$ cat config.mk
export PLATFORM = ihp-sg13g2
export DESIGN_NAME = uart_tx
export DESIGN_NICKNAME = d
export VERILOG_FILES = /design/src/rtl/uart_tx.sv
export SDC_FILE = /design/constraint.sdc
export NUM_CORES = 1
export LEC_CHECK = 0
export BUFFER_PORTS_ARGS = -buffer_cell sg13g2_buf_4
export CAP_MARGIN = 30
export CORE_MARGIN = 17
export CORE_UTILIZATION = 59
export DETAILED_ROUTE_END_ITERATION = 7
export PLACE_DENSITY = 0.82
export SYNTH_ARGS = -nofsm -noshare
export SYNTH_HDL_FRONTEND = slang
export SYNTH_SLANG_ARGS = --single-unit
$ cat constraint.sdc
create_clock -name clock -period 3.5 [get_ports clock]
set_input_delay 0 -clock clock [delete_from_list [all_inputs] [get_ports clock]]
set_output_delay 0 -clock clock [all_outputs]
set_load 0.1 [all_outputs]
$ cat src/rtl/uart_tx.sv
// rtl/uart_tx.sv - 8-bit UART transmitter with fractional-baud phase accumulator
// Optional parity bit after data bit 7 when UART_TX_PARITY_EN is defined.
`timescale 1ns/1ps
module uart_tx #(
  parameter int CLOCK_HZ   = 48600000,
  parameter int BAUD       = 115200,
  parameter int STOP_BITS  = 1,
  parameter int PARITY_ODD = 0
) (
  input  logic       clock,
  input  logic       reset_n,
  input  logic [7:0] in_data,
  input  logic       in_valid,
  output logic       in_ready,
  output logic       busy,
  output logic       tx
);

  localparam logic [2:0] S_IDLE  = 3'd0;
  localparam logic [2:0] S_START = 3'd1;
  localparam logic [2:0] S_DATA  = 3'd2;
  localparam logic [2:0] S_STOP  = 3'd4;
`ifdef UART_TX_PARITY_EN
  localparam logic [2:0] S_PARITY = 3'd3;
  localparam logic       ODD      = (PARITY_ODD != 0);
`endif

  localparam logic [31:0] CLOCK_W   = 32'(CLOCK_HZ);
  localparam logic [31:0] BAUD_W    = 32'(BAUD);
  localparam logic        STOP_LAST = (STOP_BITS == 2);

  if (STOP_BITS < 1 || STOP_BITS > 2 || PARITY_ODD < 0 || PARITY_ODD > 1 ||
      CLOCK_HZ < 2 * BAUD) begin : g_param_check
    $error("uart_tx: illegal parameter combination");
  end

  logic [2:0]  state;
  logic [7:0]  shreg;
  logic [2:0]  bit_cnt;
  logic        stop_cnt;
  logic [31:0] acc;
  logic [31:0] acc_sum;
  logic        tick;
`ifdef UART_TX_PARITY_EN
  logic        parity;
`endif

  // acc stays below CLOCK_HZ and BAUD <= CLOCK_HZ/2, so the sum cannot wrap 32 bits
  always_comb begin
    acc_sum = acc + BAUD_W;
    tick    = (acc_sum >= CLOCK_W);
  end

  assign in_ready = (state == S_IDLE);
  assign busy     = (state != S_IDLE);

  always_ff @(posedge clock) begin
    if (!reset_n) begin
      state    <= S_IDLE;
      shreg    <= 8'h00;
      bit_cnt  <= 3'd0;
      stop_cnt <= 1'b0;
      acc      <= 32'd0;
      tx       <= 1'b1;
`ifdef UART_TX_PARITY_EN
      parity   <= 1'b0;
`endif
    end else if (state == S_IDLE) begin
      if (in_valid) begin
        state    <= S_START;
        shreg    <= in_data;
        bit_cnt  <= 3'd0;
        stop_cnt <= 1'b0;
        acc      <= 32'd0;
        tx       <= 1'b0;
`ifdef UART_TX_PARITY_EN
        parity   <= (^in_data) ^ ODD;
`endif
      end
    end else begin
      acc <= tick ? (acc_sum - CLOCK_W) : acc_sum;
      if (tick) begin
        case (state)
          S_START: begin
            state   <= S_DATA;
            tx      <= shreg[0];
            shreg   <= {1'b0, shreg[7:1]};
            bit_cnt <= 3'd0;
          end
          S_DATA: begin
            if (bit_cnt != 3'd7) begin
              bit_cnt <= bit_cnt + 3'd1;
              tx      <= shreg[0];
              shreg   <= {1'b0, shreg[7:1]};
            end else begin
`ifdef UART_TX_PARITY_EN
              state <= S_PARITY;
              tx    <= parity;
`else
              state <= S_STOP;
              tx    <= 1'b1;
`endif
            end
          end
`ifdef UART_TX_PARITY_EN
          S_PARITY: begin
            state <= S_STOP;
            tx    <= 1'b1;
          end
`endif
          S_STOP: begin
            if (stop_cnt != STOP_LAST) begin
              stop_cnt <= 1'b1;
            end else begin
              state <= S_IDLE;
            end
          end
          default: begin
            state <= S_IDLE;
            tx    <= 1'b1;
          end
        endcase
      end
    end
  end

endmodule

## Yosys cells after proc, flatten, opt, wreduce, memory -nomap -nowiden

Index checks and enable logic that the tools add are counted.
Widths: inputs -> output; s select.

- Register bits: 48
- Input port bits: 11

- Reduce and logical (&&, ||, !) cells: 9
- Add/sub/neg operators: 3
- $lt $le $gt $ge: 1
- Mux-type cells: 28
- Eq/ne operators: 9

Operator list:

| operator | number |
|---|---|
| $mux 32 | 3 |
| $add 32x17->32 const B | 1 |
| $ge 32x26->1 const B | 1 |
| $mux 8 | 4 |
| $sub 32x26->32 const B | 1 |
| $mux 3 | 9 |
| $pmux 8 s2 | 1 |
| $ne 3x3->1 const B | 4 |
| $pmux 3 s3 | 1 |
| $mux 1 | 8 |
| $reduce_and 4->1 | 2 |
| $pmux 3 s2 | 1 |
| $reduce_and 3->1 | 2 |
| $reduce_bool 3->1 | 2 |
| $ne 2x2->1 const B | 2 |
| $reduce_bool 2->1 | 2 |
| $add 3x1->3 const B | 1 |
| $eq 3x1->1 const B | 1 |
| $eq 3x2->1 const B | 1 |
| $eq 3x3->1 const B | 1 |
| $logic_not 3->1 | 1 |
| $pmux 1 s3 | 1 |

## Longest topological paths before layout

Gate-level depths: netlist (run 1).

- Depth after elaboration: 5
- Mapped depth: 12

## Least setup slack after synthesis (run 1)

Ideal clock, no wire load.

- Path kind: flip-flop to flip-flop
- Start point: register acc[9]
- End point: register acc[13]
- Stages on the path, launching flop included: 12
- Period minus slack after synthesis: 1.641 ns
- Data arrival time: 1.513 ns
- Slack: 1.859 ns
- Cells stage by stage: dfrbpq_1 -> buf_8 -> and4_2 -> a22oi_1 -> buf_4 -> or4_1 -> a221oi_1 -> buf_4 -> buf_16 -> mux2_2 -> nand3b_1 -> o21ai_1

- Cells in the longest elaborated chain, start to end: 4
- Elaborated cells on any way between the ends: 5
- Classes of those cells: 2 x add/sub; 1 x order compare; 2 x mux

RTL lines:

| item | RTL line | source |
|---|---|---|
| start: declaration | 41 | `logic [31:0] acc;` |
| start signal: assignment | 81 | `acc <= tick ? (acc_sum - CLOCK_W) : acc_sum;` |
| $add 32x17->32 (*) | 50 | `acc_sum = acc + BAUD_W;` |
| $sub 32x26->32 or $ge 32x26->1 (tied branches) | 81, 51 |  |
| $mux 32 (*) | 81 |  |
| $mux 32 (*) | 68 | `end else if (state == S_IDLE) begin` |

Mark *: on every way between the ends. The rest lies on a longest branch, timed or not.
A chain may end at the register's enable or synchronous reset.

## Final worst setup path (run 1)

- Start point: register acc[11]
- End point: register bit_cnt[0]

- Cells in the longest elaborated chain, start to end: 4

RTL lines:

| item | RTL line | source |
|---|---|---|
| $add 32x17->32 | 50 |  |
| $ge 32x26->1 | 51 | `tick = (acc_sum >= CLOCK_W);` |
| $reduce_bool 2->1 (no source line) | -- |  |
| $reduce_and 4->1 (no source line) | -- |  |
| end signal: assignment | 92 | `bit_cnt <= bit_cnt + 3'd1;` |
| end: declaration | 39 | `logic [2:0] bit_cnt;` |

No other way between the ends.

==> results of run 1 <==
## power breakdown
group          internal (uW)  switching (uW)
sequential               812            84.6
combinational            472             639
clock                    100             113
total                   1380             837
## state kept, by name, summed over array words and instances, names as in the netlist
name and count:
tx 1, acc 26, shreg 8, state 3, bit_cnt 3
## final cells by class
class	instances	area, um^2	share of cell area
multi-input cells	269	2730	0.476
flip-flops and latches	41	2010	0.351
repair buffers	41	410	0.0716
tie cells	41	298	0.0519
clock buffers	9	131	0.0228
inverters	22	120	0.0209
clock inverters	7	38.1	0.00665
## worst paths after layout
kind                      to  depth (start not counted)
setup / recovery  bit_cnt[0]                         11
hold / removal      shreg[7]                          4
setup reg to reg  bit_cnt[0]                         11
hold reg to reg      acc[31]                          2
## cell usage in the layout (no fill, tap or decap)
cell           Yosys  final
nand4_1            7      7
nor4_1             2      2
or4_1              3      3
buf_4              5     22
and2_1             9      9
and4_1             1      1
nor2_1            29     29
or3_1              4      4
or2_1              5      5
nor2b_1            9      9
a21o_1             7      7
tiehi              1     41
dfrbpq_1          41     41
nor3_1            29     29
inv_1             22     29
a21oi_1           39     39
dlygate4sd3_1      0      2
nand3b_1           5      5
nand3_1            9      9
a221oi_1           7      7
and3_1             7      7
a22oi_1            7      7
and4_2             1      1
mux2_1            19     19
buf_1             10     26
a21oi_2            2      2
nand2b_1           9      9
nand2_1           22     22
nor2_2             2      2
o21ai_1           34     34
mux2_2             1      1
## metal layers
| metal | up-vias | GRT usage | part of all wire |
|---|---|---|---|
| Metal3 | 80 | 0.121 | 0.40 |
| Metal2 | 1200 | 0.225 | 0.56 |
| Metal5 | - | 0 | 0.00054 |
| Metal1 | 1391 | - | - |
| Metal4 | 2 | 0.00325 | 0.042 |
## through the flow
step	utilization	hold WS [ns]	setup WS, ns	area, um^2	total power [uW]
after floorplan	-	0.119	1.86	5420	1950
after global placement	0.658	0.211	1.35	5530	1960
after detailed placement	0.658	0.230	1.20	5530	1990
after CTS	0.682	0.0695	1.17	5730	2220
after global routing	0.682	0.0815	0.937	5730	2370
final	0.682	0.0853	1.14	5730	2220
## synth_stat cells (4+ instances only)
cell type	count
inv_1	22
dfrbpq_1	41
nand4_1	7
buf_1	10
nor2b_1	9
nand2b_1	9
a21o_1	7
nand2_1	22
a221oi_1	7
or2_1	5
mux2_1	19
and3_1	7
nand3b_1	5
a21oi_1	39
nor2_1	29
nor3_1	29
nand3_1	9
buf_4	5
a22oi_1	7
and2_1	9
or3_1	4
o21ai_1	34
## cells by family after synthesis
kind of cell / after synthesis
muxes: 20
and+or+nand+nor: 153
other: 1
DFF: 41
AOI/OAI and AO/OA: 96
buffers and inverters: 42
## critical path, cell delays in order, from the launching register on
cell and delay (ns):
dfrbpq_1 0.23, and4_2 0.24, a22oi_1 0.20, or4_1 0.24, a221oi_1 0.23, buf_1 0.23, buf_1 0.17, buf_1 0.17
a21o_1 0.17, buf_1 0.17, nor2_1 0.07, o21ai_1 0.09
## timing repair
item	CTS	global route
hold endpoints to repair	2	0
endpoints found under the setup margin	0	0
hold buffers	2	0
==> key figures, run 1 <==
Run status
  – Run status: completed

Power and ir drop
  – Lkg Pwr: 0.188 uW
  – Cell Pwr Density: a little under 400 nW/um^2
  – Max VDD drop: 3440 uV

Detailed routing
  – Vias: about 2.7k
  – DR WL/cell: approximately 21 um
  – 1st-iter DRT viols: 184
  – Metal2 wire length: 5150 um
  – WL final: roughly 9200 um
  – WL Metal3: 3700 um
  – DRC viols: 0
  – Vias per cell: 6.22
  – Routed Antenna Nets: 0
  – Detailed Routing Iterations Pass 1: 4
  – Metal4 routed WL: approximately 390 um

Clock network
  – H-tree levels: 3
  – Latest clock arrival within the worst-skew pair: 0.23 ns
  – Cts bufs inserted: 9
  – Setup bufs post-CTS: 0
  – Clk root buf: buf_4
  – CTS tree: built
  – # resized after CTS: 0
  – Clk slew on worst S/H paths: roughly 0.04 ns
  – Num Clock Sinks: 41
  – Max clock buf depth: 2

STA
  – Fin Setup TNS: 0 ns
  – Layout Skew: approximately 0.0073 ns
  – FMAX: between 400 and 500 MHz
  – Actual slew at the worst max-slew pin: 0.409 ns
  – RSZ-0062 raised after global routing: no
  – Final min period: roughly 2.4 ns
  – Slew margin rel.: 0.837
  – Fin. Hold Viols: 0
  – Fin. max-slew vios: 0
  – Final Cycle Share: 0.673
  – Final setup vio count: 0
  – Max-fanout violation count: 0

Placement
  – Final HPWL DP: about 7000 um
  – Number of I/O port buffers: 13
  – Inst Count DP: about 410
  – Routability cong.: roughly 0.47

Synthesis
  – Synth top area share: 0.391
  – Post-synth top area cell: dfrbpq_1
  – Synth warnings: 1
  – Gate Count Post-Synth: approximately 350
  – Post-synthesis xor/xnor area fraction: 0
  – Yosys reg bits: around 40
  – Sequential share of the synthesized area: 0.391
  – Post-synthesis mux area share: 0.0711
  – Synthesized-area fraction occupied by and/or/nand/nor cells: 0.273
  – Post-Syn Area per Cell: 14.5 um^2
  – Post-Syn Area: 5130 um^2
  – Synth area leaders: dfrbpq_1, a21oi_1, mux2_1
  – Complex-gate fraction of the synthesized area: 0.187
  – Largest family of logic cells by synthesized area: simple AND/OR/NAND/NOR gates
  – Predominant post-synthesis flop cell: dfrbpq_1
  – Synth unique cells: 33

Floorplanning
  – Core ar.: roughly 8400 um^2
  – Starting Density: 0.611
  – Number of top-level pins: 14
  – # rows: 24
  – Die ar.: about 16000 um^2
  – DIE WIDTH: between 100 and 150 um
  – Well Taps: 0
  – Die height: 127 um

GRT
  – Global-route wire length before repair: 15500 um
  – GRT overflow: 0
  – Largest net degree at the start of global routing: 9
  – Initial antenna violation count: 0
  – Vias in the first global route: about 2.6k
  – Total Routing Usage GR: 0.0838

Final layout
  – Share of cells above drive strength 1: 0.0651
  – Fillers: around 440
  – Fin nets: roughly 440
  – Synth-to-Final Area Change: 11.7%
  – Antenna Cells: 0
  – Non-Filler Instances: 430

Worst setup path
  – R2r startpoint: acc[11]
  – Critical Path End Type: flop
  – CP Launch Type: flop
  – Crit-path max FO: 8
  – Worst Path Required: between 3 and 4 ns
  – Critical path class: reg -> reg
  – CP startpoint: acc[11]
  – Setup slack, reg-to-reg: approximately 1.1 ns
  – CP Data Arrival Time: ~2.5 ns

Worst hold path
  – HP Start: in_data[7]
  – Hold WC Path Type: in -> reg

Run
  – Max-Cap Viols: 0
(Power assumes the default switching activity.)
==> run 2: changes to the inputs <==
--- a/config.mk
+++ b/config.mk
@@ -8,9 +8,9 @@
 export BUFFER_PORTS_ARGS = -buffer_cell sg13g2_buf_4
 export CAP_MARGIN = 30
 export CORE_MARGIN = 17
-export CORE_UTILIZATION = 59
+export CORE_UTILIZATION = 56
 export DETAILED_ROUTE_END_ITERATION = 7
-export PLACE_DENSITY = 0.82
+export PLACE_DENSITY = 0.81
 export SYNTH_ARGS = -nofsm -noshare
 export SYNTH_HDL_FRONTEND = slang
 export SYNTH_SLANG_ARGS = --single-unit
==> constraint.sdc (replaced) <==
create_clock -name clock -period 2.1 [get_ports clock]
set_input_delay 0 -clock clock [delete_from_list [all_inputs] [get_ports clock]]
set_output_delay 0 -clock clock [all_outputs]
set_load 0.1 [all_outputs]
==> run 2 against run 1 <==
Net effect: worst setup slack lost 0.99 ns; sequential power increased by 66%; largest cell class unchanged; cell area rose by 0.25%; sequential share of layout area is 0.089 points lower; critical path type unchanged; critical path depth shrank 2.
==> key figures, run 2 (same netlist as run 1, synthesis figures left out) <==
Worst setup path
  – Critical path cell sequence: and3_1, nand4_1, or4_1, a221oi_1, buf_1, buf_1, mux2_1, mux2_1, a21o_1
  – Setup slack, reg-to-reg: 0.16 ns (-0.99 ns)
  – Critical Path End Type: flop
  – Top delay family on crit path: simple AND/OR/NAND/NOR gates
  – R2R depth: 9 (-2)
  – CP Data Arrival Time: 2.06 ns (-0.40 ns)
  – Critical path class: reg -> reg
  – Max stage delay on crit path: 0.24 ns (about the same)
  – Worst Path Required: 2.22 ns (-1.38 ns)
  – Crit-path max FO: 8 (unchanged)
  – CP Depth: 9 (-2)
  – CP Launch Type: flop
  – Critical path buffers and inverters: 2 (-2)
  – Slowest library cell on the worst path: dfrbpq_1

Clock network
  – Cts bufs inserted: 9 (unchanged)
  – Clk root buf: buf_4
  – Max clock buf depth: 2 (unchanged)
  – Clk slew on worst S/H paths: 0.05 ns (about the same)
  – H-tree levels: 3 (unchanged)
  – Num Clock Sinks: 41 (unchanged)
  – Setup bufs post-CTS: 0 (unchanged)
  – Latest clock arrival within the worst-skew pair: 0.23 ns (about the same)
  – CTS tree: built

STA
  – Fin. max-slew vios: 0 (unchanged)
  – Hold_ws: 0.0102 ns (-0.0751 ns)
  – Fin Setup TNS: 0 ns (unchanged)
  – Slew margin rel.: 0.839 (+0.00220)
  – FMAX: 515 MHz (+21%)
  – Final setup vio count: 0 (unchanged)
  – Final min period: 1.94 ns (-0.412 ns)
  – Layout Skew: 0.00930 ns (+0.00198 ns)
  – Max-fanout violation count: 0 (unchanged)
  – Final Cycle Share: 0.925 (+0.252)
  – RSZ-0062 raised after global routing: no
  – Fin. Hold Viols: 0 (unchanged)
  – Actual slew at the worst max-slew pin: 0.403 ns (-0.00551 ns)

Floorplanning
  – Die ar.: 16800 um^2 (+3.9%)
  – Die height: 130 um (+1.9%)
  – Well Taps: 0 (unchanged)
  – Core ar.: 8620 um^2 (+2.6%)
  – Starting Density: 0.595 (-0.0154)
  – DIE WIDTH: 130 um (+1.9%)
  – Number of top-level pins: 14 (unchanged)
  – # rows: 24 (unchanged)

GRT
  – Global-route wire length before repair: 14900 um (-4.0%)
  – Largest net degree at the start of global routing: 9 (unchanged)
  – Total Routing Usage GR: 0.0744 (-0.00941)
  – Initial antenna violation count: 0 (unchanged)
  – GRT overflow: 0 (unchanged)
  – Vias in the first global route: 2510 (-5.1%)

Final layout
  – Antenna Cells: 0 (unchanged)
  – Fin nets: 439 (+0.69%)
  – Synth-to-Final Area Change: 12.0%
  – Final core utilization: 0.666 (-0.0155)
  – Fillers: 457 (+3.6%)
  – Sequential standard cell area: 2010 um^2 (unchanged)
  – Most frequent cells in the layout: dfrbpq_1, tiehi, a21oi_1
  – Top Registers: acc: 26 flops, shreg: 8 flops
  – Largest Register: acc
  – Share of cells above drive strength 1: 0.0670 (+0.00186)
  – Number of flip-flops in the largest register: 26 (unchanged)
  – Multi-input logic area: 2730 um^2 (unchanged)

Placement
  – Final HPWL DP: 6750 um (-4.4%)
  – Routability cong.: 0.475 (+0.83%)
  – Number of I/O port buffers: 13 (unchanged)

Power and ir drop
  – Cell Pwr Density: 648 nW/um^2 (+67%)
  – Lkg Pwr: 0.204 uW (+8.2%)
  – Overall power: 3720 uW (+67%)
  – Max VDD drop: 5690 uV (+65%)

Detailed routing
  – DR WL/cell: 20.8 um (-3.2%)
  – 1st-iter DRT viols: 249 (+35%)
  – Routed Antenna Nets: 0 (unchanged)
  – Vias: 2682 (+0.34%)
  – Detailed Routing Iterations Pass 1: 4 (unchanged)
  – WL final: 9000 um (-2.6%)
  – Vias per cell: 6.19 (-0.36%)
  – DRC viols: 0 (unchanged)

Worst hold path
  – Worst hold stages: 3 (-1)
  – Hold WC Path Type: in -> reg

Run status
  – Run status: completed

Run
  – Max-Cap Viols: 0 (unchanged)
[run 2: power breakdown]
group | switching, uW | internal (uW) | total (uW)
registers | 136 | 1350 | 1490
logic | 1050 | 812 | 1860
clock network | 199 | 168 | 367
[run 2: cell type report]
class                           count  area share
Clock buffer                        9      0.0227
Timing Repair Buffer               44      0.0739
Sequential cell                    41       0.350
Clock inverter                      7     0.00663
Inverter                           22      0.0208
Multi-Input combinational cell    269       0.474
Tie cell                           41      0.0518
[run 2: tightest hold or removal path: cells and delay by family]
kind,cells,cell delay (ns)
AOI/OAI and AO/OA,1,0.07
buffers and inverters,1,0.08
and+or+nand+nor,1,0.05
[run 2: repair_timing]
item	4_1_cts	5_1_grt
setup endpoints to repair	0	0
hold endpoints to repair	2	0
hold buffers	1	0
gates resized for setup	0	0
[run 2: path summary, 6_finish.rpt]
kind              startpoint  endpoint
setup reg to reg     acc[21]   acc[19]
setup / recovery     acc[21]   acc[19]
hold reg to reg     shreg[4]  shreg[4]
hold / removal      in_valid  state[0]
[run 2: through the flow]
step	std cells	area, um^2	worst slack (ns)
global placement	416	5560	0.251
global route	433	5740	0.0109
finish	433	5740	0.157
CTS	433	5740	0.160
detailed placement	416	5560	0.179
floorplan	393	5420	0.459
[run 2: per-layer routing]
metal	routed length, um	GRT usage	up-vias	share of wire
Metal4	537	0.000275	4	0.060
Metal3	3700	0.105	110	0.41
Metal2	4750	0.205	1175	0.53
Metal1	-	-	1393	-
Metal5	17	0	-	0.0019
==> run 3: changes to the inputs <==
--- a/config.mk
+++ b/config.mk
@@ -8,9 +8,9 @@
 export BUFFER_PORTS_ARGS = -buffer_cell sg13g2_buf_4
 export CAP_MARGIN = 30
 export CORE_MARGIN = 17
-export CORE_UTILIZATION = 56
+export CORE_UTILIZATION = 50
 export DETAILED_ROUTE_END_ITERATION = 7
-export PLACE_DENSITY = 0.81
+export PLACE_DENSITY = 0.74
 export SYNTH_ARGS = -nofsm -noshare
 export SYNTH_HDL_FRONTEND = slang
 export SYNTH_SLANG_ARGS = --single-unit
==> run 3 against run 2 <==
Net effect: first-iteration DRC count down 33%; cell area up 0.63%; fmax up 0.66%; clock skew down 0.0023 ns; worst hold slack better by 0.081 ns; sequential power about the same; via count down 2.4%; sequential share of layout area down 0.22 points; non-clock buffer count up 4.
==> key figures, run 3 (same netlist as run 1, synthesis figures left out) <==
GRT
  – Total Routing Usage GR: 0.0730 (-0.00141)
  – Largest net degree at the start of global routing: 9 (unchanged)
  – Global-route wire length before repair: 15100 um (+1.3%)
  – GRT overflow: 0 (unchanged)
  – Vias in the first global route: 2568 (+2.3%)
  – Initial antenna violation count: 0 (unchanged)

Final layout
  – Top Registers: acc: 26 flops, shreg: 8 flops
  – Largest Register: acc
  – Post-route cell area: 5780 um^2 (+0.63%)
  – Share of cells above drive strength 1: 0.0641 (-0.00290)
  – Most frequent cells in the layout: dfrbpq_1, tiehi, a21oi_1
  – Synth-to-Final Area Change: 12.7%
  – Antenna Cells: 0 (unchanged)
  – Number of flip-flops in the largest register: 26 (unchanged)
  – Fin nets: 443 (+0.91%)

Detailed routing
  – Metal2 wire length: 4750 um (about the same)
  – DR WL/cell: 20.7 um (-0.39%)
  – Vias per cell: 5.99 (-3.3%)
  – 1st-iter DRT viols: 166 (-33%)
  – Vias: 2618 (-2.4%)
  – WL final: 9050 um (+0.53%)
  – DRC viols: 0 (unchanged)
  – Routed Antenna Nets: 0 (unchanged)
  – Metal4 routed WL: 388 um (-28%)
  – WL Metal3: 3910 um (+5.7%)
  – Detailed Routing Iterations Pass 1: 4 (unchanged)

STA
  – Final setup vio count: 0 (unchanged)
  – Fin. max-slew vios: 0 (unchanged)
  – Final Cycle Share: 0.919 (-0.00611)
  – RSZ-0062 raised after global routing: no
  – Actual slew at the worst max-slew pin: 0.333 ns (-0.0702 ns)
  – Layout Skew: 0.00701 ns (-0.00230 ns)
  – FMAX: 518 MHz (+0.66%)
  – Max-fanout violation count: 0 (unchanged)
  – Final min period: 1.93 ns (-0.0128 ns)
  – Fin. Hold Viols: 0 (unchanged)
  – Fin Setup TNS: 0 ns (unchanged)
  – Slew margin rel.: 0.867 (+0.0280)

Clock network
  – Clk root buf: buf_4
  – H-tree levels: 3 (unchanged)
  – Num Clock Sinks: 41 (unchanged)
  – Max clock buf depth: 2 (unchanged)
  – Clk slew on worst S/H paths: 0.05 ns (about the same)
  – CTS tree: built
  – Cts bufs inserted: 9 (unchanged)
  – Latest clock arrival within the worst-skew pair: 0.24 ns (about the same)
  – # resized after CTS: 0 (unchanged)

Floorplanning
  – Starting Density: 0.518 (-0.0772)
  – Die ar.: 18300 um^2 (+8.8%)
  – Number of top-level pins: 14 (unchanged)
  – Well Taps: 0 (unchanged)
  – # rows: 26 (+8.3%)
  – Core ar.: 9910 um^2 (+15%)
  – DIE WIDTH: 135 um (+4.3%)
  – Die height: 135 um (+4.3%)

Power and ir drop
  – Internal power: 2340 uW (+0.37%)
  – Lkg Pwr: 0.277 uW (+36%)
  – Part of the power in registers: 0.398 (-0.002)
  – Clock Power Share: 0.096 (-0.003)
  – Logic pwr share: 0.506 (+0.005)
  – Switching share of power: 0.375 (+0.00183)
  – Switching pwr: 1400 uW (+1.2%)
  – Max VDD drop: 7170 uV (+26%)
  – Cell Pwr Density: 648 nW/um^2 (about the same)
  – Overall power: 3740 uW (+0.67%)

Placement
  – Number of I/O port buffers: 13 (unchanged)
  – Post-DP Area: 5580 um^2 (+0.36%)
  – Final HPWL DP: 6830 um (+1.2%)
  – Routability cong.: 0.485 (+2.0%)

Worst hold path
  – Hold WC Path Type: in -> reg

Run status
  – Run status: completed

Worst setup path
  – Critical path class: reg -> reg
  – Critical Path End Type: flop
  – Crit-path max FO: 7 (-1)
  – Worst Path Required: 2.21 ns (about the same)
  – CP Launch Type: flop
  – CP Data Arrival Time: 2.04 ns (-0.02 ns)

Run
  – Max-Cap Viols: 0 (unchanged)
[run 3: cell count changes in the layout (fill, tap and decap cells not counted)]
cell	previous run	this run
dlygate4sd3_1	1	2
buf_2	1	0
buf_1	29	33
[run 3: what timing repair did]
action	4_1_cts	5_1_grt
hold endpoints to repair	2	0
hold buffers	2	0
endpoints found under the setup margin	0	0
setup buffers	0	0
[run 3: worst paths after layout]
| kind | startpoint | to | slack [ns] | depth (start not counted) |
|---|---|---|---|---|
| max | acc[22] | acc[13] | 0.17 | 9 |
| max reg2reg | acc[22] | acc[13] | 0.17 | 9 |
| min | in_data[7] | shreg[7] | 0.09 | 4 |
| min reg2reg | shreg[1] | shreg[1] | 0.29 | 2 |
[run 3: power by group through the flow]
stage / Combinational (uW) / Clock [uW] / Sequential [uW]
2_1_floorplan: 1770 / 0 / 1490
3_3_place_gp: 1830 / 0 / 1500
3_5_place_dp: 1870 / 0 / 1500
4_1_cts: 1880 / 374 / 1490
5_1_grt: 2080 / 411 / 1510
6_report: 1890 / 360 / 1490
[run 3: through the flow]
stage	util	hold WS [ns]	setup slack (ns)	std cells
final	0.584	0.0908	0.170	437
after CTS	0.584	0.0769	0.181	437
after global placement	0.563	0.205	0.277	419
after floorplan	-	0.119	0.459	393
after detailed placement	0.563	0.208	0.198	419
after global routing	0.584	0.0685	0.00548	437
[run 3: layout make-up]
type,instances,area [um^2]
Fill cell,575,4130
Multi-Input combinational cell,269,2730
Sequential cell,41,2010
Timing Repair Buffer,48,461
Tie cell,41,298
Clock buffer,9,131
Inverter,22,120
Clock inverter,7,38.1
[run 3: metal layers]
metal | GRT usage | share of wire | vias to the layer above
Metal5 | 0 | 0 | -
Metal1 | - | - | 1401
Metal4 | 0 | 0.043 | 0
Metal3 | 0.113 | 0.43 | 67
Metal2 | 0.188 | 0.52 | 1150
[run 3: worst max-delay path, cell delays in order (launching register included)]
cell	delay, ns
dfrbpq_1	0.23
and3_1	0.19
nand4_1	0.20
or4_1	0.23
a221oi_1	0.18
buf_1	0.18
buf_1	0.20
mux2_2	0.24
nand3b_1	0.11
o21ai_1	0.05
